==> config.mk <==
export PLATFORM = asap7
export DESIGN_NAME = read_pointer_control_flat
export DESIGN_NICKNAME = d
export VERILOG_FILES = /design/src/rtl/elastic_buf_pkg.sv /design/src/rtl/read_pointer_control_if.sv /design/src/rtl/binToGray.sv /design/src/rtl/grayToBin.sv /design/src/rtl/read_pointer_control.sv /design/src/flat_wrapper.sv
export SDC_FILE = /design/constraint.sdc
export NUM_CORES = 1
export LEC_CHECK = 0
export BUFFER_PORTS_ARGS = -buffer_cell BUFx2_ASAP7_75t_R
export CAP_MARGIN = 10
export CORE_MARGIN = 1
export CORE_UTILIZATION = 41
export CORNER = TC
export DETAILED_ROUTE_END_ITERATION = 6
export GPL_TIMING_DRIVEN = 0
export PLACE_DENSITY = 0.65
export SYNTH_ARGS = -nofsm -noshare
export SYNTH_HDL_FRONTEND = slang
export SYNTH_HIERARCHICAL = 1
export SYNTH_MINIMUM_KEEP_SIZE = 0
export SYNTH_SLANG_ARGS = --single-unit
==> constraint.sdc <==
# times in ps, capacitances in fF
create_clock -name read_clk -period 660 [get_ports read_clk]
set_clock_uncertainty 15 [all_clocks]
set_input_delay 132 -clock read_clk [delete_from_list [all_inputs] [get_ports read_clk]]
set_output_delay 132 -clock read_clk [all_outputs]
set_load 3 [all_outputs]
==> src/rtl/elastic_buf_pkg.sv <==
// Shared definitions for the RX elastic buffer: SKP code groups, read-side FSM
// states and Gray/binary helpers.
package elastic_buf_pkg;

  localparam logic [9:0] SKP_SYM_N = 10'h0F4;
  localparam logic [9:0] SKP_SYM_P = 10'h30B;

  typedef enum logic {FILL, RUN} state_t;

  function automatic int unsigned addr_w(input int unsigned depth);
    return $clog2(depth);
  endfunction

  function automatic logic [31:0] bin2gray(input logic [31:0] b);
    return b ^ (b >> 1);
  endfunction

  function automatic logic [31:0] gray2bin(input logic [31:0] g);
    logic [31:0] b;
    b[31] = g[31];
    for (int unsigned i = 31; i > 0; i--) b[i-1] = b[i] ^ g[i-1];
    return b;
  endfunction

endpackage

==> src/rtl/read_pointer_control_if.sv <==
// Read-port bundle of the elastic buffer: write-pointer/RAM inputs and the
// read-side symbol, pointer and status outputs.
interface read_pointer_control_if #(
  parameter int unsigned DATA_WIDTH   = 10,
  parameter int unsigned BUFFER_DEPTH = 16
);
  import elastic_buf_pkg::*;

  localparam int unsigned ADDR_W = addr_w(BUFFER_DEPTH);

  logic [ADDR_W:0]       gray_write_pointer;
  logic [DATA_WIDTH-1:0] data_in;
  logic [ADDR_W-1:0]     read_address;
  logic [ADDR_W:0]       gray_read_pointer;
  logic [DATA_WIDTH-1:0] data_out;
  logic                  data_valid;
  logic                  underflow;
  logic                  skp_added;
  logic                  skp_removed;

  modport master (
    input  gray_write_pointer, data_in,
    output read_address, gray_read_pointer, data_out, data_valid,
           underflow, skp_added, skp_removed
  );

  modport slave (
    output gray_write_pointer, data_in,
    input  read_address, gray_read_pointer, data_out, data_valid,
           underflow, skp_added, skp_removed
  );

endinterface

==> src/rtl/binToGray.sv <==
// Binary-to-Gray converter.
module binToGray #(
  parameter int unsigned WIDTH = 5
) (
  input  logic [WIDTH-1:0] bin,
  output logic [WIDTH-1:0] gray
);
  import elastic_buf_pkg::*;

  assign gray = WIDTH'(bin2gray(32'(bin)));

endmodule

==> src/rtl/grayToBin.sv <==
// Gray-to-binary converter, counterpart of binToGray.
module grayToBin #(
  parameter int unsigned WIDTH = 5
) (
  input  logic [WIDTH-1:0] gray,
  output logic [WIDTH-1:0] bin
);
  import elastic_buf_pkg::*;

  assign bin = WIDTH'(gray2bin(32'(gray)));

endmodule

==> src/rtl/read_pointer_control.sv <==
// RX elastic buffer read side: write-pointer sync, fill level, symbol read,
// SKP insert/delete and underflow. `RPC_SYNC3_EN selects a 3-flop synchroniser.
module read_pointer_control
  import elastic_buf_pkg::*;
#(
  parameter int unsigned DATA_WIDTH   = 10,
  parameter int unsigned BUFFER_DEPTH = 16
) (
  input logic                    read_clk,
  input logic                    rst,
  input logic                    buffer_mode,
  read_pointer_control_if.master bus
);

  localparam int unsigned ADDR_W = addr_w(BUFFER_DEPTH);
  localparam int unsigned PW     = ADDR_W + 1;
`ifdef RPC_SYNC3_EN
  localparam int unsigned SYNC_N = 3;
`else
  localparam int unsigned SYNC_N = 2;
`endif
  localparam logic [PW-1:0] T_EMPTY = PW'(2);
  localparam logic [PW-1:0] T_HALF  = PW'(BUFFER_DEPTH / 2);

  state_t                state, state_next;
  logic [PW-1:0]         wsync [SYNC_N];
  logic [PW-1:0]         wbin, rbin, rbin_next, rgray, rgray_next;
  logic [PW-1:0]         fill, target, lo, hi;
  logic                  adj_done, adj_done_next, is_skp;
  logic [DATA_WIDTH-1:0] data_q, data_next;
  logic                  valid_q, valid_next;
  logic                  under_q, under_next;
  logic                  added_q, added_next;
  logic                  removed_q, removed_next;

  always_ff @(posedge read_clk or posedge rst) begin
    if (rst) begin
      for (int unsigned i = 0; i < SYNC_N; i++) wsync[i] <= '0;
    end else begin
      wsync[0] <= bus.gray_write_pointer;
      for (int unsigned i = 1; i < SYNC_N; i++) wsync[i] <= wsync[i-1];
    end
  end

  grayToBin #(.WIDTH(PW)) u_gray_to_bin (.gray(wsync[SYNC_N-1]), .bin(wbin));
  // Gray is taken from rbin_next so the registered pointer always equals gray(rbin).
  binToGray #(.WIDTH(PW)) u_bin_to_gray (.bin(rbin_next), .gray(rgray_next));

  assign fill   = wbin - rbin;
  assign target = buffer_mode ? T_HALF : T_EMPTY;
  assign lo     = target - PW'(1);
  assign hi     = target + PW'(1);
  assign is_skp = (bus.data_in == DATA_WIDTH'(SKP_SYM_N)) ||
                  (bus.data_in == DATA_WIDTH'(SKP_SYM_P));

  always_comb begin
    state_next    = state;
    rbin_next     = rbin;
    adj_done_next = adj_done;
    data_next     = data_q;
    valid_next    = 1'b0;
    under_next    = 1'b0;
    added_next    = 1'b0;
    removed_next  = 1'b0;
    unique case (state)
      FILL: begin
        if (fill >= target) state_next = RUN;
      end
      RUN: begin
        if (fill == '0) begin
          under_next = 1'b1;
          state_next = FILL;
        end else if (is_skp && (fill <= lo) && !adj_done) begin
          // Hold the pointer so the same SKP is emitted again next cycle.
          data_next     = bus.data_in;
          valid_next    = 1'b1;
          added_next    = 1'b1;
          adj_done_next = 1'b1;
        end else if (is_skp && (fill >= hi) && !adj_done) begin
          rbin_next     = rbin + PW'(1);
          removed_next  = 1'b1;
          adj_done_next = 1'b1;
        end else begin
          rbin_next  = rbin + PW'(1);
          data_next  = bus.data_in;
          valid_next = 1'b1;
          if (!is_skp) adj_done_next = 1'b0;
        end
      end
      default: state_next = FILL;
    endcase
  end

  always_ff @(posedge read_clk or posedge rst) begin
    if (rst) begin
      state     <= FILL;
      rbin      <= '0;
      rgray     <= '0;
      adj_done  <= 1'b0;
      data_q    <= '0;
      valid_q   <= 1'b0;
      under_q   <= 1'b0;
      added_q   <= 1'b0;
      removed_q <= 1'b0;
    end else begin
      state     <= state_next;
      rbin      <= rbin_next;
      rgray     <= rgray_next;
      adj_done  <= adj_done_next;
      data_q    <= data_next;
      valid_q   <= valid_next;
      under_q   <= under_next;
      added_q   <= added_next;
      removed_q <= removed_next;
    end
  end

  assign bus.read_address      = rbin[ADDR_W-1:0];
  assign bus.gray_read_pointer = rgray;
  assign bus.data_out          = data_q;
  assign bus.data_valid        = valid_q;
  assign bus.underflow         = under_q;
  assign bus.skp_added         = added_q;
  assign bus.skp_removed       = removed_q;

endmodule

==> src/flat_wrapper.sv <==
// flat-port wrapper written by rule: the top's interface ports become plain ports
module read_pointer_control_flat import elastic_buf_pkg::*;
#(
  parameter int unsigned DATA_WIDTH   = 10,
  parameter int unsigned BUFFER_DEPTH = 16
)
  (read_clk, rst, buffer_mode, bus_gray_write_pointer, bus_data_in, bus_read_address, bus_gray_read_pointer, bus_data_out, bus_data_valid, bus_underflow, bus_skp_added, bus_skp_removed);
  read_pointer_control_if #(.DATA_WIDTH(DATA_WIDTH), .BUFFER_DEPTH(BUFFER_DEPTH)) bus_i ();
  input logic read_clk;
  input logic rst;
  input logic buffer_mode;
  input wire logic [$bits(bus_i.gray_write_pointer)-1:0] bus_gray_write_pointer;
  input wire logic [$bits(bus_i.data_in)-1:0] bus_data_in;
  output wire logic [$bits(bus_i.read_address)-1:0] bus_read_address;
  output wire logic [$bits(bus_i.gray_read_pointer)-1:0] bus_gray_read_pointer;
  output wire logic [$bits(bus_i.data_out)-1:0] bus_data_out;
  output wire logic [$bits(bus_i.data_valid)-1:0] bus_data_valid;
  output wire logic [$bits(bus_i.underflow)-1:0] bus_underflow;
  output wire logic [$bits(bus_i.skp_added)-1:0] bus_skp_added;
  output wire logic [$bits(bus_i.skp_removed)-1:0] bus_skp_removed;
  assign bus_i.gray_write_pointer = bus_gray_write_pointer;
  assign bus_i.data_in = bus_data_in;
  assign bus_read_address = bus_i.read_address;
  assign bus_gray_read_pointer = bus_i.gray_read_pointer;
  assign bus_data_out = bus_i.data_out;
  assign bus_data_valid = bus_i.data_valid;
  assign bus_underflow = bus_i.underflow;
  assign bus_skp_added = bus_i.skp_added;
  assign bus_skp_removed = bus_i.skp_removed;
  read_pointer_control #(.DATA_WIDTH(DATA_WIDTH), .BUFFER_DEPTH(BUFFER_DEPTH)) u_core (.read_clk(read_clk), .rst(rst), .buffer_mode(buffer_mode), .bus(bus_i));
endmodule
## After elaboration in Yosys (flattened, before gate mapping)

Cells that the tools add are included.

- Input port bits: 18
- Word-level logic and storage cells: 63
- Register bits after elaboration: 36
- Output and inout port bits: 23

- Equality and inequality tests: 4
- $lt $le $gt $ge: 3
- Muxes and demuxes: 25
- Reduce and logical (&&, ||, !) cells: 9
- Bitwise operators: 7
- Add/sub/neg operators: 4

Operator list:

| cell | count |
|---|---|
| 10-bit 2-to-1 mux | 2 |
| 1-bit 2-to-1 mux | 18 |
| 5-bit 2-to-1 mux | 3 |
| 5-bit by 1-bit adder with 5-bit output, second input constant | 2 |
| 10-bit == test, second input constant | 1 |
| 10-bit by 8-bit == test with 1-bit output, second input constant | 1 |
| 5-bit greater-or-equal comparator | 2 |
| 3-bit AND reduction | 2 |
| 5-bit <= comparator | 1 |
| 5-bit zero test | 1 |
| 5-bit by 1-bit subtractor with 5-bit output, second input constant | 1 |
| 5-bit subtractor | 1 |
| 5-bit by 4-bit XOR with 5-bit output | 1 |
| 1-bit logical AND | 4 |
| 4-bit 2-to-1 mux | 1 |
| 1-bit XOR | 4 |
| 3-bit != test, second input constant | 1 |
| 2-bit by 1-bit != test with 1-bit output, second input constant | 1 |
| 1-bit NOT | 2 |
| 1-bit case mux with 2 select lines | 1 |
| 1-bit zero test | 1 |
| 1-bit logical OR | 1 |

## Logic depth before layout (Yosys ltp)

Gate-level depths: netlist of run 1.

- Word-level depth: 12
- Gate-level depth with buffers: 15
- Gate-level depth less buffers: 14

## Cells and area by module

Netlist of run 1, hierarchy kept.

By module, submodules not included:

| module | instances | sequential area each (um2) | cells an instance | area an instance (um2) |
|---|---|---|---|---|
| read_pointer_control | 1 | 13.647 | 164 | 25.019 |
| grayToBin | 1 | 0.000 | 7 | 0.977 |
| binToGray | 1 | 0.000 | 5 | 0.773 |

## Least setup slack after synthesis of run 1

Ideal clock, no wire load.

- Path kind: reg-to-reg
- Start point: register u_core/wsync[4] (netlist name)
- End point: register u_core.rgray[1] (netlist: u_core/bus.gray_read_pointer[1])
- Buffers on the path: 1
- Data required time: 619.9 ps
- Setup time: 25.1 ps
- Setup slack: 112.9 ps
- Cell stages (with the launch flop): 15
- Period minus slack after synthesis: 547.1 ps
- Arrival time: 507.0 ps
- Cell sequence: DFFASRHQNx1 -> INVx1 -> XNOR2x1 -> XNOR2x1 -> XOR2x1 -> NOR2x1 -> FAx1 -> FAx1 -> AND3x1 -> OA211x2 -> OR2x2 -> BUFx6f -> OR4x1 -> XNOR2x1 -> XOR2x1

- Longest elaborated chain between the ends: 12
- Elaborated cells on any way between the ends: 13
- Classes of those cells: add/sub (1); order compare (1); mux (3); bitwise (5); reduce/logical (3)

Ends and longest elaborated chain:

| element | RTL line | source |
|---|---|---|
| start: declaration | read_pointer_control.sv:26 | `logic [PW-1:0] wsync [SYNC_N];` |
| 1-bit XOR (*) (3 in a row) | elastic_buf_pkg.sv:21 | `for (int unsigned i = 31; i > 0; i--) b[i-1] = b[i] ^ g[i-1];` |
| via u_core.wbin[1] | read_pointer_control.sv:27 | `logic [PW-1:0] wbin, rbin, rbin_next, rgray, rgray_next;` |
| 1-bit XOR (*) | elastic_buf_pkg.sv:21 |  |
| via u_core.wbin[0] | read_pointer_control.sv:27 |  |
| 5-bit subtractor (*) | read_pointer_control.sv:49 | `assign fill = wbin - rbin;` |
| 5-bit <= comparator | read_pointer_control.sv:73 | `end else if (is_skp && (fill <= lo) && !adj_done) begin` |
| 1-bit logical AND (2 in a row) | read_pointer_control.sv:73 |  |
| 5-bit 2-to-1 mux | read_pointer_control.sv:73 |  |
| 5-bit 2-to-1 mux (*) | read_pointer_control.sv:70 | `if (fill == '0) begin` |
| 5-bit 2-to-1 mux (*) | read_pointer_control.sv:65 | `unique case (state)` |
| via u_core.rbin_next[2] | read_pointer_control.sv:27 |  |
| 5-bit by 4-bit XOR with 5-bit output (*) | elastic_buf_pkg.sv:15 | `return b ^ (b >> 1);` |
| via u_core.rgray_next[1] | read_pointer_control.sv:27 |  |
| end signal: assignment | read_pointer_control.sv:108 | `rgray <= rgray_next;` |
| end: declaration | read_pointer_control.sv:27 |  |

Mark *: on every way through the listed nets, which the timed path passes. The rest lies on a longest branch.
A chain may end at the register's enable or synchronous reset.

## Worst setup path in the final report of run 1

Same ends and word-level chain as after synthesis.

==> results of run 1 <==
==> state kept, by name, indices dropped and copies added (netlist names) <==
register and cells:
u_core/bus.gray_read_pointer 5, u_core/adj_done 1, u_core/state 1, u_core/wsync 10, u_core/rbin 5, u_core/bus.data_valid 1
u_core/bus.data_out 10, u_core/bus.skp_removed 1, u_core/bus.skp_added 1, u_core/bus.underflow 1
==> cell type report <==
| type | instances | area [um2] |
|---|---|---|
| plain buffers | 9 | 0.9623 |
| clock buffers | 8 | 0.6853 |
| fillers | 361 | 29.00 |
| inverters | 48 | 2.114 |
| multi-input cells | 82 | 10.00 |
| flip-flops and latches | 36 | 13.65 |
| well taps | 58 | 1.691 |
| tie cells | 36 | 1.575 |
| repair buffers | 42 | 3.324 |
==> routing by layer <==
layer  wire length, um  vias up  track usage [%]
M7                   0        -                0
M6                   0        0                0
M5                  26        0            2.578
M4                  32       32            2.474
M3                 193       72            10.35
M2                 148      872            11.23
M1                   -      643                -
==> per-stage QoR <==
stage,setup slack [ps],util [%],cells,instance area [um2]
floorplan,112.9,-,211,28.30
global placement,83.39,52.23,309,32.91
detailed placement,83.27,52.23,309,32.91
CTS,82.40,53.32,317,33.59
global route,67.75,53.97,319,34.00
finish,85.25,53.97,319,34.00
==> worst max-delay path: stages, from the launching register on <==
cell	delay (ps)
DFFASRHQNx1_ASAP7_75t_R	60
INVx1_ASAP7_75t_R	18
XNOR2x1_ASAP7_75t_R	32
XNOR2x1_ASAP7_75t_R	36
XOR2x1_ASAP7_75t_R	32
NOR2x1_ASAP7_75t_R	17
FAx1_ASAP7_75t_R	38
FAx1_ASAP7_75t_R	89
AND3x1_ASAP7_75t_R	29
OA211x2_ASAP7_75t_R	44
OR2x2_ASAP7_75t_R	28
BUFx6f_ASAP7_75t_R	21
OR4x1_ASAP7_75t_R	42
XNOR2x1_ASAP7_75t_R	26
XOR2x1_ASAP7_75t_R	27
==> kinds of logic after synthesis <==
logic type | count (synthesis) | share of synthesized area (%)
xor gates and xnor gates | 18 | 11.33
buffers and inverters | 57 | 11.49
adders and majority gates | 3 | 2.015
DFF | 36 | 50.98
and+or+nand+nor | 38 | 12.91
AOI/OAI and AO/OA | 23 | 11.11
other | 1 | 0.1634
==> worst max path at each step <==
| stage | startpoint | endpoint | slack, ps | depth (start not counted) |
|---|---|---|---|---|
| final | u_core/wsync[4]$_DFF_PP0_ | u_core/bus.gray_read_pointer[1]$_DFF_PP0_ | 85 | 14 |
| after global routing | u_core/wsync[3]$_DFF_PP0_ | u_core/bus.gray_read_pointer[2]$_DFF_PP0_ | 68 | 14 |
| after CTS | u_core/wsync[4]$_DFF_PP0_ | u_core/bus.gray_read_pointer[1]$_DFF_PP0_ | 82 | 14 |
| after detailed placement | u_core/wsync[4]$_DFF_PP0_ | u_core/bus.gray_read_pointer[2]$_DFF_PP0_ | 83 | 14 |
| after global placement | u_core/wsync[4]$_DFF_PP0_ | u_core/bus.gray_read_pointer[1]$_DFF_PP0_ | 83 | 14 |
| after floorplan | u_core/wsync[4]$_DFF_PP0_ | u_core/bus.gray_read_pointer[1]$_DFF_PP0_ | 113 | 14 |
==> power breakdown <==
group | switching (mW) | internal (mW)
Combinational | 0.100 | 0.0933
Clock | 0.0196 | 0.0157
Sequential | 0.0144 | 0.0903
Total | 0.134 | 0.199
==> placed cells by master (no fill, tap or decap) <==
master	count
AND5x1_ASAP7_75t_R	1
AND4x1_ASAP7_75t_R	3
XNOR2x1_ASAP7_75t_R	4
AO21x1_ASAP7_75t_R	1
AND3x1_ASAP7_75t_R	3
BUFx10_ASAP7_75t_R	2
XNOR2x2_ASAP7_75t_R	4
TIEHIx1_ASAP7_75t_R	36
AOI211x1_ASAP7_75t_R	1
BUFx2_ASAP7_75t_R	53
OA211x2_ASAP7_75t_R	3
BUFx12f_ASAP7_75t_R	1
MAJx2_ASAP7_75t_R	1
FAx1_ASAP7_75t_R	2
XOR2x1_ASAP7_75t_R	6
AO21x2_ASAP7_75t_R	1
BUFx4f_ASAP7_75t_R	1
INVx1_ASAP7_75t_R	47
AOI22x1_ASAP7_75t_R	10
OR2x2_ASAP7_75t_R	3
XOR2x2_ASAP7_75t_R	4
BUFx6f_ASAP7_75t_R	1
INVx2_ASAP7_75t_R	1
AOI21x1_ASAP7_75t_R	4
AO32x1_ASAP7_75t_R	1
OR4x1_ASAP7_75t_R	4
OR3x1_ASAP7_75t_R	3
OA21x2_ASAP7_75t_R	1
DFFASRHQNx1_ASAP7_75t_R	36
NAND2x1_ASAP7_75t_R	1
BUFx8_ASAP7_75t_R	1
NOR2x1_ASAP7_75t_R	6
AND2x2_ASAP7_75t_R	14
OAI21x1_ASAP7_75t_R	1
==> load_flow_metrics.sql, run 1 <==
INSERT INTO impl_metrics (metric_group, metric, value, unit) VALUES
('yosys', 'synthesis.area_per_instance', '0.1521', 'um2'),
('clock_tree', 'number_of_clock_buffers_inserted_by_tritoncts', '5', ''),
('detailed_routing', 'wl', '400', 'um'),
('global_route', 'grt_pass1_vias', '1647', ''),
('global_route', 'grt_max_degree', '37', ''),
('min_path', 'whs_endpoint', 'u_core/wsync[3]$_DFF_PP0_', ''),
('timing', 'slew_violations', '0', ''),
('layout', 'share_of_cells_above_drive_strength_1', '34.87', '%'),
('floorplanning', 'floorplan.io_pins', '41', ''),
('floorplanning', 'rows', '29', ''),
('timing', 'final_min_period', '574.8', 'ps'),
('clock_tree', 'tritoncts_clock_tree', 'done', ''),
('detailed_routing', 'drtAntennaViolNets', '0', ''),
('min_path', 'hold-path-cell-count', '1', ''),
('floorplanning', 'die_width', '10.08', 'um'),
('yosys', 'synthesis.instances', '176', ''),
('critical_path', 'worst_setup_start_kind', 'flip-flop', ''),
('yosys', 'yosysMostFrequentCell', 'INVx1_ASAP7_75t_R', ''),
('timing', 'grt_setup_unrepaired', 'no', ''),
('critical_path', 'worstReg2RegStart', 'u_core/wsync[4]$_DFF_PP0_', ''),
('timing', 'worstMarginPinSlew', '124.3', 'ps'),
('layout', 'antenna_diode_count', '0', ''),
('pwr', 'irDropWorstVdd', '0.001649', 'V'),
('clock_tree', 'postCtsResizedCells', '0', ''),
('critical_path', 'critPathRequiredTime', '678', 'ps'),
('timing', 'final-setup-viol-count', '0', ''),
('yosys', 'netlist-cell-type-count', '32', ''),
('yosys', 'yosysTopAreaCellShare', '50.98', '%'),
('floorplanning', 'die_y', '10.08', 'um'),
('clock_tree', 'clkSlewWorstSetupHoldPaths', '32', 'ps'),
('critical_path', 'setup.worst_path.class', 'reg -> reg', ''),
('critical_path', 'worst_r2r_path_depth', '14', ''),
('detailed_routing', 'dr_total_vias', '1619', ''),
('timing', 'final_hold_slack', '25.78', 'ps'),
('clock_tree', 'cts_root_buffer', 'BUFx2_ASAP7_75t_R', ''),
('pwr', 'power', '0.3336', 'mW'),
('pwr', 'power.density', '9812', 'nW/um2'),
('placement', 'routabilityCongestion', '0.5164', ''),
('layout', 'area_growth_syn_to_layout', '27.01', '%'),
('min_path', 'holdCritPathClass', 'reg -> reg', ''),
('yosys', 'synth_sequential_area_ratio', '50.98', '%'),
('timing', 'finalHoldViolCount', '0', ''),
('floorplanning', 'floorplan.die_area', '101.6', 'um2'),
('yosys', 'yosys_most_used_dff', 'DFFASRHQNx1_ASAP7_75t_R', ''),
('detailed_routing', 'avgViaCountPerCell', '5.075', ''),
('detailed_routing', 'drt_wl_cell', '1.254', 'um'),
('clock_tree', 'cts_max_path_buffers', '2', ''),
('yosys', 'synthesis.area', '26.77', 'um2'),
('critical_path', 'end_kind', 'flip-flop', ''),
('global_route', 'grt_first_pass_wirelength', '695', 'um'),
('detailed_routing', '1st_iter_drt_viols', '20', ''),
('yosys', 'post-synth-top-area-cell', 'DFFASRHQNx1_ASAP7_75t_R', ''),
('timing', 'period_share', '87.08', '%'),
('run', 'max_cap_violations', '0', ''),
('min_path', 'hp-start', 'u_core/wsync[8]$_DFF_PP0_', ''),
('layout', 'num-nets-final', '280', ''),
('yosys', 'synthTopCellsByArea', 'DFFASRHQNx1_ASAP7_75t_R (51%), INVx1_ASAP7_75t_R (7.7%), AOI22x1_ASAP7_75t_R (5.4%)', ''),
('critical_path', 'cp_max_fo', '7', ''),
('global_route', 'global_route.usage.total', '5.387', '%'),
('critical_path', 'cp_data_arrival_time', '592', 'ps'),
('placement', 'port_buffers', '40', ''),
('floorplanning', 'core_area', '63.00', 'um2'),
('clock_tree', 'clock_tree.htree_level_count', '2', ''),
('clock_tree', 'clock_latency', '51', 'ps'),
('critical_path', 'timing.reg2reg.setup_slack', '85', 'ps'),
('critical_path', 'rr_endpoint', 'u_core/bus.gray_read_pointer[1]$_DFF_PP0_', ''),
('yosys', 'yosysWarnings', '35', ''),
('clock_tree', 'clock_net_sink_count', '36', ''),
('pwr', 'cellLeakagePower', '21.69', 'nW'),
('run_status', 'status', 'complete, no violations', ''),
('floorplanning', 'initial_utilization', '42.49', '%');
Power figures use the tool's default switching activity.
==> inputs of run 2 (changes only) <==
ABC_AREA = 1   (was default)
PLACE_DENSITY = 0.64   (was 0.65)
==> load_flow_metrics.sql, run 2 <==
INSERT INTO impl_metrics (metric_group, metric, value, unit) VALUES
('timing', 'final_hold_slack', '29.84', 'ps'),
('yosys', 'yosysMostFrequentCell', 'INVx1_ASAP7_75t_R', ''),
('pwr', 'cellLeakagePower', '23.55', 'nW'),
('critical_path', 'cp_max_fo', '10', ''),
('yosys', 'yosys-top-cells-count', 'INVx1_ASAP7_75t_R (61), DFFASRHQNx1_ASAP7_75t_R (36), NOR2x1_ASAP7_75t_R (28)', ''),
('detailed_routing', 'avgViaCountPerCell', '5.080', ''),
('floorplanning', 'rows', '31', ''),
('placement', 'hpwl', '370.4', 'um'),
('pwr', 'power.switching', '0.1533', 'mW'),
('global_route', 'global_route.usage.total', '5.564', '%'),
('clock_tree', 'cts_max_path_buffers', '2', ''),
('clock_tree', 'number_of_clock_buffers_inserted_by_tritoncts', '5', ''),
('layout', 'share_of_cells_above_drive_strength_1', '28.62', '%'),
('yosys', 'synthTopCellsByArea', 'DFFASRHQNx1_ASAP7_75t_R (45%), INVx1_ASAP7_75t_R (8.7%), NOR2x1_ASAP7_75t_R (8.0%)', ''),
('global_route', 'globalRoutem2Util', '10.49', '%'),
('timing', 'maximum_clock_frequency', '1687', 'MHz'),
('timing', 'max-slew-margin-rel', '65.81', '%'),
('critical_path', 'end_kind', 'flip-flop', ''),
('global_route', 'grt_pass1_vias', '1904', ''),
('timing', 'finalHoldViolCount', '0', ''),
('min_path', 'hold-path-cell-count', '1', ''),
('timing', 'final_min_period', '592.7', 'ps'),
('yosys', 'yosys_most_used_dff', 'DFFASRHQNx1_ASAP7_75t_R', ''),
('min_path', 'holdCritPathClass', 'reg -> reg', ''),
('floorplanning', 'floorplan.io_pins', '41', ''),
('critical_path', 'timing.reg2reg.setup_slack', '67', 'ps'),
('detailed_routing', 'dr_total_vias', '1895', ''),
('yosys', 'yosysWarnings', '35', ''),
('min_path', 'whs_endpoint', 'u_core/wsync[3]$_DFF_PP0_', ''),
('critical_path', 'setup.worst_path.class', 'reg -> reg', ''),
('clock_tree', 'cts.hold.buffers_added', '0', ''),
('clock_tree', 'clock_latency', '53', 'ps'),
('clock_tree', 'tritoncts_clock_tree', 'done', ''),
('global_route', 'grt_max_degree', '37', ''),
('yosys', 'synthesis.area', '30.63', 'um2'),
('layout', 'num-nets-final', '330', ''),
('clock_tree', 'cts_root_buffer', 'BUFx2_ASAP7_75t_R', ''),
('pwr', 'proportion_of_power_drawn_by_combinational_gates', '58.3', '%'),
('run', 'max_cap_violations', '0', ''),
('floorplanning', 'core_area', '71.86', 'um2'),
('layout', 'layout.cells.most_common', 'INVx1_ASAP7_75t_R', ''),
('pwr', 'irDropWorstVdd', '0.001622', 'V'),
('critical_path', 'worst_setup_start_kind', 'flip-flop', ''),
('clock_tree', 'clock_tree.htree_level_count', '2', ''),
('timing', 'grt_setup_unrepaired', 'no', ''),
('global_route', 'grt.busiest_layer', 'M3', ''),
('placement', 'routabilityCongestion', '0.5111', ''),
('critical_path', 'cp_data_arrival_time', '615', 'ps'),
('floorplanning', 'initial_utilization', '42.63', '%'),
('pwr', 'switching_share', '43.73', '%'),
('yosys', 'synthesis.area_per_instance', '0.1349', 'um2'),
('timing', 'period_share', '89.80', '%'),
('global_route', 'grt.m3_usage', '11.64', '%'),
('yosys', 'synthesis.instances', '227', ''),
('floorplanning', 'floorplan.die_area', '113.3', 'um2'),
('critical_path', 'critPathRequiredTime', '682', 'ps'),
('yosys', 'synth_sequential_area_ratio', '44.55', '%'),
('detailed_routing', 'first_pass_iters', '2', ''),
('global_route', 'grt.m4_usage', '3.029', '%'),
('global_route', 'globalRoute.totalOverflow', '0', ''),
('run_status', 'status', 'complete, no violations', ''),
('yosys', 'asyncSetResetFlopFracSynth', '100.0', '%'),
('timing', 'final-setup-viol-count', '0', ''),
('layout', 'area_growth_syn_to_layout', '23.89', '%'),
('clock_tree', 'postCtsResizedCells', '0', ''),
('detailed_routing', '1st_iter_drt_viols', '47', ''),
('min_path', 'hp-start', 'u_core/wsync[8]$_DFF_PP0_', ''),
('detailed_routing', 'wl_m4', '41', 'um'),
('timing', 'slew_violations', '0', ''),
('yosys', 'synth_seq_cells', '36', ''),
('detailed_routing', 'wl', '461', 'um'),
('pwr', 'power.density', '9236', 'nW/um2'),
('yosys', 'netlist-cell-type-count', '29', ''),
('critical_path', 'rr_endpoint', 'u_core/bus.data_out[6]$_DFFE_PP0P_', ''),
('timing', 'worstMarginPinSlew', '109.4', 'ps'),
('layout', 'most-common-layout-cells', 'INVx1_ASAP7_75t_R (60), BUFx2_ASAP7_75t_R (51), DFFASRHQNx1_ASAP7_75t_R (36), TIEHIx1_ASAP7_75t_R (36), NOR2x1_ASAP7_75t_R (28)', ''),
('detailed_routing', 'drtAntennaViolNets', '0', ''),
('detailed_routing', 'dr_wl_m3', '238', 'um'),
('layout', 'antenna_diode_count', '0', ''),
('floorplanning', 'die_y', '10.64', 'um'),
('placement', 'port_buffers', '40', ''),
('global_route', 'grt_first_pass_wirelength', '794', 'um'),
('clock_tree', 'clock_net_sink_count', '36', ''),
('timing', 'finalSetupTns', '0', 'ps'),
('yosys', 'post-synth-top-area-cell', 'DFFASRHQNx1_ASAP7_75t_R', ''),
('floorplanning', 'die_width', '10.64', 'um'),
('detailed_routing', 'route.layer.m2.wl', '162', 'um'),
('detailed_routing', 'drc', '0', ''),
('clock_tree', 'postCtsSetupRepairBufs', '0', ''),
('critical_path', 'worstReg2RegStart', 'u_core/wsync[4]$_DFF_PP0_', ''),
('layout', 'fillers', '425', ''),
('yosys', 'yosysTopAreaCellShare', '44.55', '%'),
('pwr', 'fraction_of_power_consumed_by_sequential_logic', '30.3', '%'),
('clock_tree', 'clkSlewWorstSetupHoldPaths', '33', 'ps'),
('pwr', 'internal-power', '0.1972', 'mW'),
('pwr', 'clkPwrFrac', '11.4', '%'),
('critical_path', 'worst_r2r_path_depth', '18', ''),
('detailed_routing', 'drt_wl_cell', '1.236', 'um');
[run 2: cell count changes in the layout (fill, tap and decap cells not counted), moves of 4 or more]
| cell | before | now |
|---|---|---|
| OR4x1_ASAP7_75t_R | 4 | 0 |
| NAND3x1_ASAP7_75t_R | 0 | 5 |
| INVx1_ASAP7_75t_R | 47 | 60 |
| AO21x2_ASAP7_75t_R | 1 | 9 |
| AOI21x1_ASAP7_75t_R | 4 | 11 |
| NAND2x1_ASAP7_75t_R | 1 | 12 |
| AND2x2_ASAP7_75t_R | 14 | 6 |
| NOR2x1_ASAP7_75t_R | 6 | 28 |
| AOI22x1_ASAP7_75t_R | 10 | 0 |
| OAI21x1_ASAP7_75t_R | 1 | 12 |
[run 2: final cells by class]
class	count	area, um2	area share [%]
repair buffers	41	3.178	8.375
clock buffers	7	0.7144	1.882
well taps	62	1.808	4.764
flip-flops and latches	36	13.65	35.96
clock inverters	1	0.07290	0.1921
tie cells	36	1.575	4.149
inverters	62	2.741	7.222
multi-input cells	119	13.37	35.23
plain buffers	9	0.8456	2.228
[run 2: cells by family after synthesis]
group	Yosys count	share of synthesized area [%]
other	1	0.1428
DFF	36	44.55
adders and majority gates	2	1.333
xor gates and xnor gates	12	6.521
buffers and inverters	71	11.66
and+or+nand+nor	67	22.04
AOI/OAI and AO/OA	38	13.76
[run 2: worst max-delay path, cell delays in order (launching register included)]
cell	delay (ps)
DFFASRHQNx1_ASAP7_75t_R	60
INVx1_ASAP7_75t_R	19
XOR2x2_ASAP7_75t_R	53
NAND2x1_ASAP7_75t_R	20
AOI21x1_ASAP7_75t_R	21
OAI21x1_ASAP7_75t_R	17
NAND2x2_ASAP7_75t_R	16
NOR2x1_ASAP7_75t_R	15
FAx1_ASAP7_75t_R	60
FAx1_ASAP7_75t_R	77
INVx1_ASAP7_75t_R	26
OA21x2_ASAP7_75t_R	34
OA21x2_ASAP7_75t_R	24
INVx1_ASAP7_75t_R	9
NAND3x1_ASAP7_75t_R	23
AOI21x1_ASAP7_75t_R	24
BUFx6f_ASAP7_75t_R	31
NOR2x1_ASAP7_75t_R	12
AO21x2_ASAP7_75t_R	17
[run 2: routing by layer]
metal / up-vias / share of wire (%)
M7: - / 0
M6: 0 / 0
M5: 0 / 3.9
M4: 25 / 8.9
M3: 72 / 52
M2: 1016 / 35
M1: 782 / -
[run 2: power groups by stage]
stage	clock, mW	combinational, mW	sequential, mW
2_1_floorplan	0	0.171	0.107
3_3_place_gp	0	0.205	0.108
3_5_place_dp	0	0.206	0.109
4_1_cts	0.0411	0.206	0.107
5_1_grt	0.0430	0.216	0.108
6_report	0.0400	0.204	0.106
[run 2: worst max path at each step]
| stage | from | end | slack, ps | cells after the start |
|---|---|---|---|---|
| floorplan | u_core/wsync[4]$_DFF_PP0_ | u_core/bus.data_out[0]$_DFFE_PP0P_ | 111 | 18 |
| global placement | u_core/wsync[4]$_DFF_PP0_ | u_core/bus.data_out[9]$_DFFE_PP0P_ | 76 | 18 |
| detailed placement | u_core/wsync[4]$_DFF_PP0_ | u_core/bus.data_out[1]$_DFFE_PP0P_ | 74 | 18 |
| CTS | u_core/wsync[4]$_DFF_PP0_ | u_core/bus.data_out[6]$_DFFE_PP0P_ | 65 | 18 |
| global route | u_core/wsync[4]$_DFF_PP0_ | u_core/bus.data_out[7]$_DFFE_PP0P_ | 41 | 18 |
| finish | u_core/wsync[4]$_DFF_PP0_ | u_core/bus.data_out[6]$_DFFE_PP0P_ | 67 | 18 |
[run 2: stage by stage]
| step | area (um2) | cells | worst slack [ps] | util, % | total power [mW] |
|---|---|---|---|---|---|
| detailed placement | 36.89 | 364 | 74.00 | 51.33 | 0.3145 |
| finish | 37.95 | 373 | 67.34 | 52.81 | 0.3505 |
| global route | 37.95 | 373 | 40.95 | 52.81 | 0.3668 |
| floorplan | 32.16 | 262 | 110.8 | - | 0.2776 |
| global placement | 36.89 | 364 | 75.87 | 51.33 | 0.3134 |
| CTS | 37.67 | 372 | 65.14 | 52.42 | 0.3542 |
==> inputs of run 3 (changes only) <==
CELL_PAD_IN_SITES_DETAIL_PLACEMENT = 0   (was default)
CELL_PAD_IN_SITES_GLOBAL_PLACEMENT = 1   (was default)
CTS_BUF_LIST = BUFx4_ASAP7_75t_R BUFx8_ASAP7_75t_R   (was default)
PLACE_DENSITY = 0.77   (was 0.64)
==> load_flow_metrics.sql, run 3 (synthesis results as in run 2) <==
INSERT INTO impl_metrics (metric_group, metric, value, unit) VALUES
('run_status', 'status', 'complete, no violations', ''),
('global_route', 'global_route.usage.total', '5.623', '%'),
('timing', 'final_hold_slack', '29.19', 'ps'),
('placement', 'hpwl', '378.2', 'um'),
('detailed_routing', 'drt_wl_cell', '1.239', 'um'),
('min_path', 'hp-start', 'u_core/wsync[6]$_DFF_PP0_', ''),
('timing', 'finalSetupTns', '0', 'ps'),
('layout', 'final-seq-area', '13.65', 'um2'),
('critical_path', 'setup.worst_path.class', 'reg -> reg', ''),
('pwr', 'switching_share', '43.73', '%'),
('floorplanning', 'initial_utilization', '42.63', '%'),
('layout', 'num-nets-final', '330', ''),
('detailed_routing', 'avgViaCountPerCell', '4.989', ''),
('detailed_routing', 'dr_total_vias', '1856', ''),
('timing', 'period_share', '90.24', '%'),
('global_route', 'grt_max_degree', '37', ''),
('layout', 'antenna_diode_count', '0', ''),
('floorplanning', 'die_y', '10.64', 'um'),
('clock_tree', 'postCtsSetupRepairBufs', '0', ''),
('critical_path', 'critical_path.max_stage_delay', '78', 'ps'),
('clock_tree', 'clock_latency', '54', 'ps'),
('timing', 'max-slew-margin-rel', '65.56', '%'),
('pwr', 'internal-power', '0.1960', 'mW'),
('critical_path', 'timing.critical_path.slowest_stage_cell', 'FAx1_ASAP7_75t_R', ''),
('floorplanning', 'core_area', '71.86', 'um2'),
('detailed_routing', 'first_pass_iters', '3', ''),
('critical_path', 'worst_setup_start_kind', 'flip-flop', ''),
('timing', 'finalHoldViolCount', '0', ''),
('timing', 'worstMarginPinSlew', '110.2', 'ps'),
('layout', 'share_of_cells_above_drive_strength_1', '28.39', '%'),
('critical_path', 'cp_max_fo', '10', ''),
('floorplanning', 'rows', '31', ''),
('layout', 'fillers', '441', ''),
('floorplanning', 'floorplan.io_pins', '41', ''),
('pwr', 'fraction_of_power_consumed_by_sequential_logic', '30.6', '%'),
('timing', 'slew_violations', '0', ''),
('floorplanning', 'die_width', '10.64', 'um'),
('critical_path', 'cp_data_arrival_time', '619', 'ps'),
('layout', 'layout.cells.most_common', 'INVx1_ASAP7_75t_R', ''),
('critical_path', 'worstReg2RegStart', 'u_core/wsync[4]$_DFF_PP0_', ''),
('pwr', 'power.density', '9196', 'nW/um2'),
('pwr', 'cellLeakagePower', '23.52', 'nW'),
('global_route', 'grt_first_pass_wirelength', '797', 'um'),
('layout', 'most-common-layout-cells', 'INVx1_ASAP7_75t_R (60), BUFx2_ASAP7_75t_R (46), DFFASRHQNx1_ASAP7_75t_R (36), TIEHIx1_ASAP7_75t_R (36), NOR2x1_ASAP7_75t_R (28)', ''),
('critical_path', 'cell_repeated_most_along_the_worst_path', 'INVx1_ASAP7_75t_R', ''),
('detailed_routing', 'drtAntennaViolNets', '0', ''),
('clock_tree', 'tritoncts_clock_tree', 'done', ''),
('global_route', 'globalRoute.totalOverflow', '0', ''),
('global_route', 'grt_pass1_vias', '1910', ''),
('layout', 'instances_no_fill', '372', ''),
('clock_tree', 'postCtsResizedCells', '0', ''),
('min_path', 'holdCritPathClass', 'reg -> reg', ''),
('timing', 'grt_setup_unrepaired', 'no', ''),
('clock_tree', 'clkSlewWorstSetupHoldPaths', '21', 'ps'),
('timing', 'final_min_period', '595.6', 'ps'),
('detailed_routing', '1st_iter_drt_viols', '35', ''),
('placement', 'port_buffers', '40', ''),
('pwr', 'power.switching', '0.1524', 'mW'),
('pwr', 'clkPwrFrac', '10.6', '%'),
('detailed_routing', 'drc', '0', ''),
('timing', 'maximum_clock_frequency', '1679', 'MHz'),
('critical_path', 'crit_path_cell_trace', 'INVx1 -> XOR2x2 -> NAND2x1 -> AOI21x1 -> OAI21x1 -> NAND2x2 -> NOR2x1 -> FAx1 -> FAx1 -> INVx1 -> OA21x2 -> OA21x2 -> INVx1 -> NAND3x1 -> AOI21x1 -> BUFx6f -> NOR2x1 -> AO21x2', ''),
('pwr', 'proportion_of_power_drawn_by_combinational_gates', '58.8', '%'),
('layout', 'area_of_combinational_cells_with_multiple_inputs', '13.37', 'um2'),
('clock_tree', 'clock_tree.htree_level_count', '2', ''),
('placement', 'dpl.cell_count', '364', ''),
('run', 'max_cap_violations', '0', ''),
('critical_path', 'timing.critical_path.from', 'u_core/wsync[4]$_DFF_PP0_', ''),
('critical_path', 'critPathRequiredTime', '683', 'ps'),
('clock_tree', 'cts_root_buffer', 'BUFx4_ASAP7_75t_R', ''),
('pwr', 'irDropWorstVdd', '0.001615', 'V'),
('clock_tree', 'number_of_clock_buffers_inserted_by_tritoncts', '5', ''),
('layout', 'area_growth_syn_to_layout', '23.70', '%'),
('critical_path', 'end_kind', 'flip-flop', ''),
('placement', 'routabilityCongestion', '0.5318', ''),
('critical_path', 'category_of_cells_accounting_for_the_largest_share_of_critical_path_delay', 'compound AO/OA/AOI/OAI gates', ''),
('clock_tree', 'cts_max_path_buffers', '2', ''),
('floorplanning', 'floorplan.die_area', '113.3', 'um2'),
('clock_tree', 'clock_net_sink_count', '36', ''),
('critical_path', 'worstPathBufferInverterCount', '4', ''),
('timing', 'final-setup-viol-count', '0', ''),
('clock_tree', 'cts.hold.buffers_added', '0', ''),
('detailed_routing', 'wl', '461', 'um');
run 3: cell count changes in the layout (fill, tap and decap cells not counted):
cell,change
BUFx4_ASAP7_75t_R,+6
BUFx2_ASAP7_75t_R,-5
BUFx8_ASAP7_75t_R,-2
INVx2_ASAP7_75t_R,+1
INVx3_ASAP7_75t_R,-1
BUFx12f_ASAP7_75t_R,-1
BUFx16f_ASAP7_75t_R,+1
run 3: worst paths after layout:
kind	slack [ps]	endpoint	cells after the start
min in group asynchronous	69	u_core/bus.data_out[3]$_DFFE_PP0P_	2
min reg2reg	29	u_core/wsync[1]$_DFF_PP0_	1
min	29	u_core/wsync[1]$_DFF_PP0_	1
max	64	u_core/bus.data_out[9]$_DFFE_PP0P_	18
max in group asynchronous	499	u_core/rbin[4]$_DFF_PP0_	3
max reg2reg	64	u_core/bus.data_out[9]$_DFFE_PP0P_	18
run 3: power by group through the flow:
stage	Sequential [mW]	Combinational [mW]	Clock, mW
2_1_floorplan	0.107	0.171	0
3_3_place_gp	0.108	0.205	0
3_5_place_dp	0.109	0.207	0
4_1_cts	0.107	0.207	0.0377
5_1_grt	0.108	0.217	0.0396
6_report	0.107	0.205	0.0368
run 3: through the flow:
step                power [mW]  util [%]  area (um2)  worst slack (ps)
global placement        0.3136     51.33       36.89             75.71
detailed placement      0.3154     51.33       36.89             69.52
CTS                     0.3520     52.26       37.56             63.31
floorplan               0.2776         -       32.16             110.8
finish                  0.3485     52.73       37.89             64.41
global route            0.3650     52.73       37.89             30.81
run 3: final cells by class:
type	count	area share, %
Tap cell	62	4.771
Buffer	9	2.232
Multi-Input combinational cell	119	35.28
Timing Repair Buffer	41	8.542
Tie cell	36	4.155
Clock buffer	6	1.616
Inverter	62	7.234
Clock inverter	1	0.1539
Sequential cell	36	36.01
run 3: per-layer routing:
metal	wire length, um	share of wire, %	vias to the layer above	GRT usage (%)
M1	-	-	781	-
M2	163	35	982	10.60
M3	236	51	64	11.75
M4	38	8.2	29	2.957
M5	23	5.0	0	2.176
M6	0	0	0	0
M7	0	0	-	0
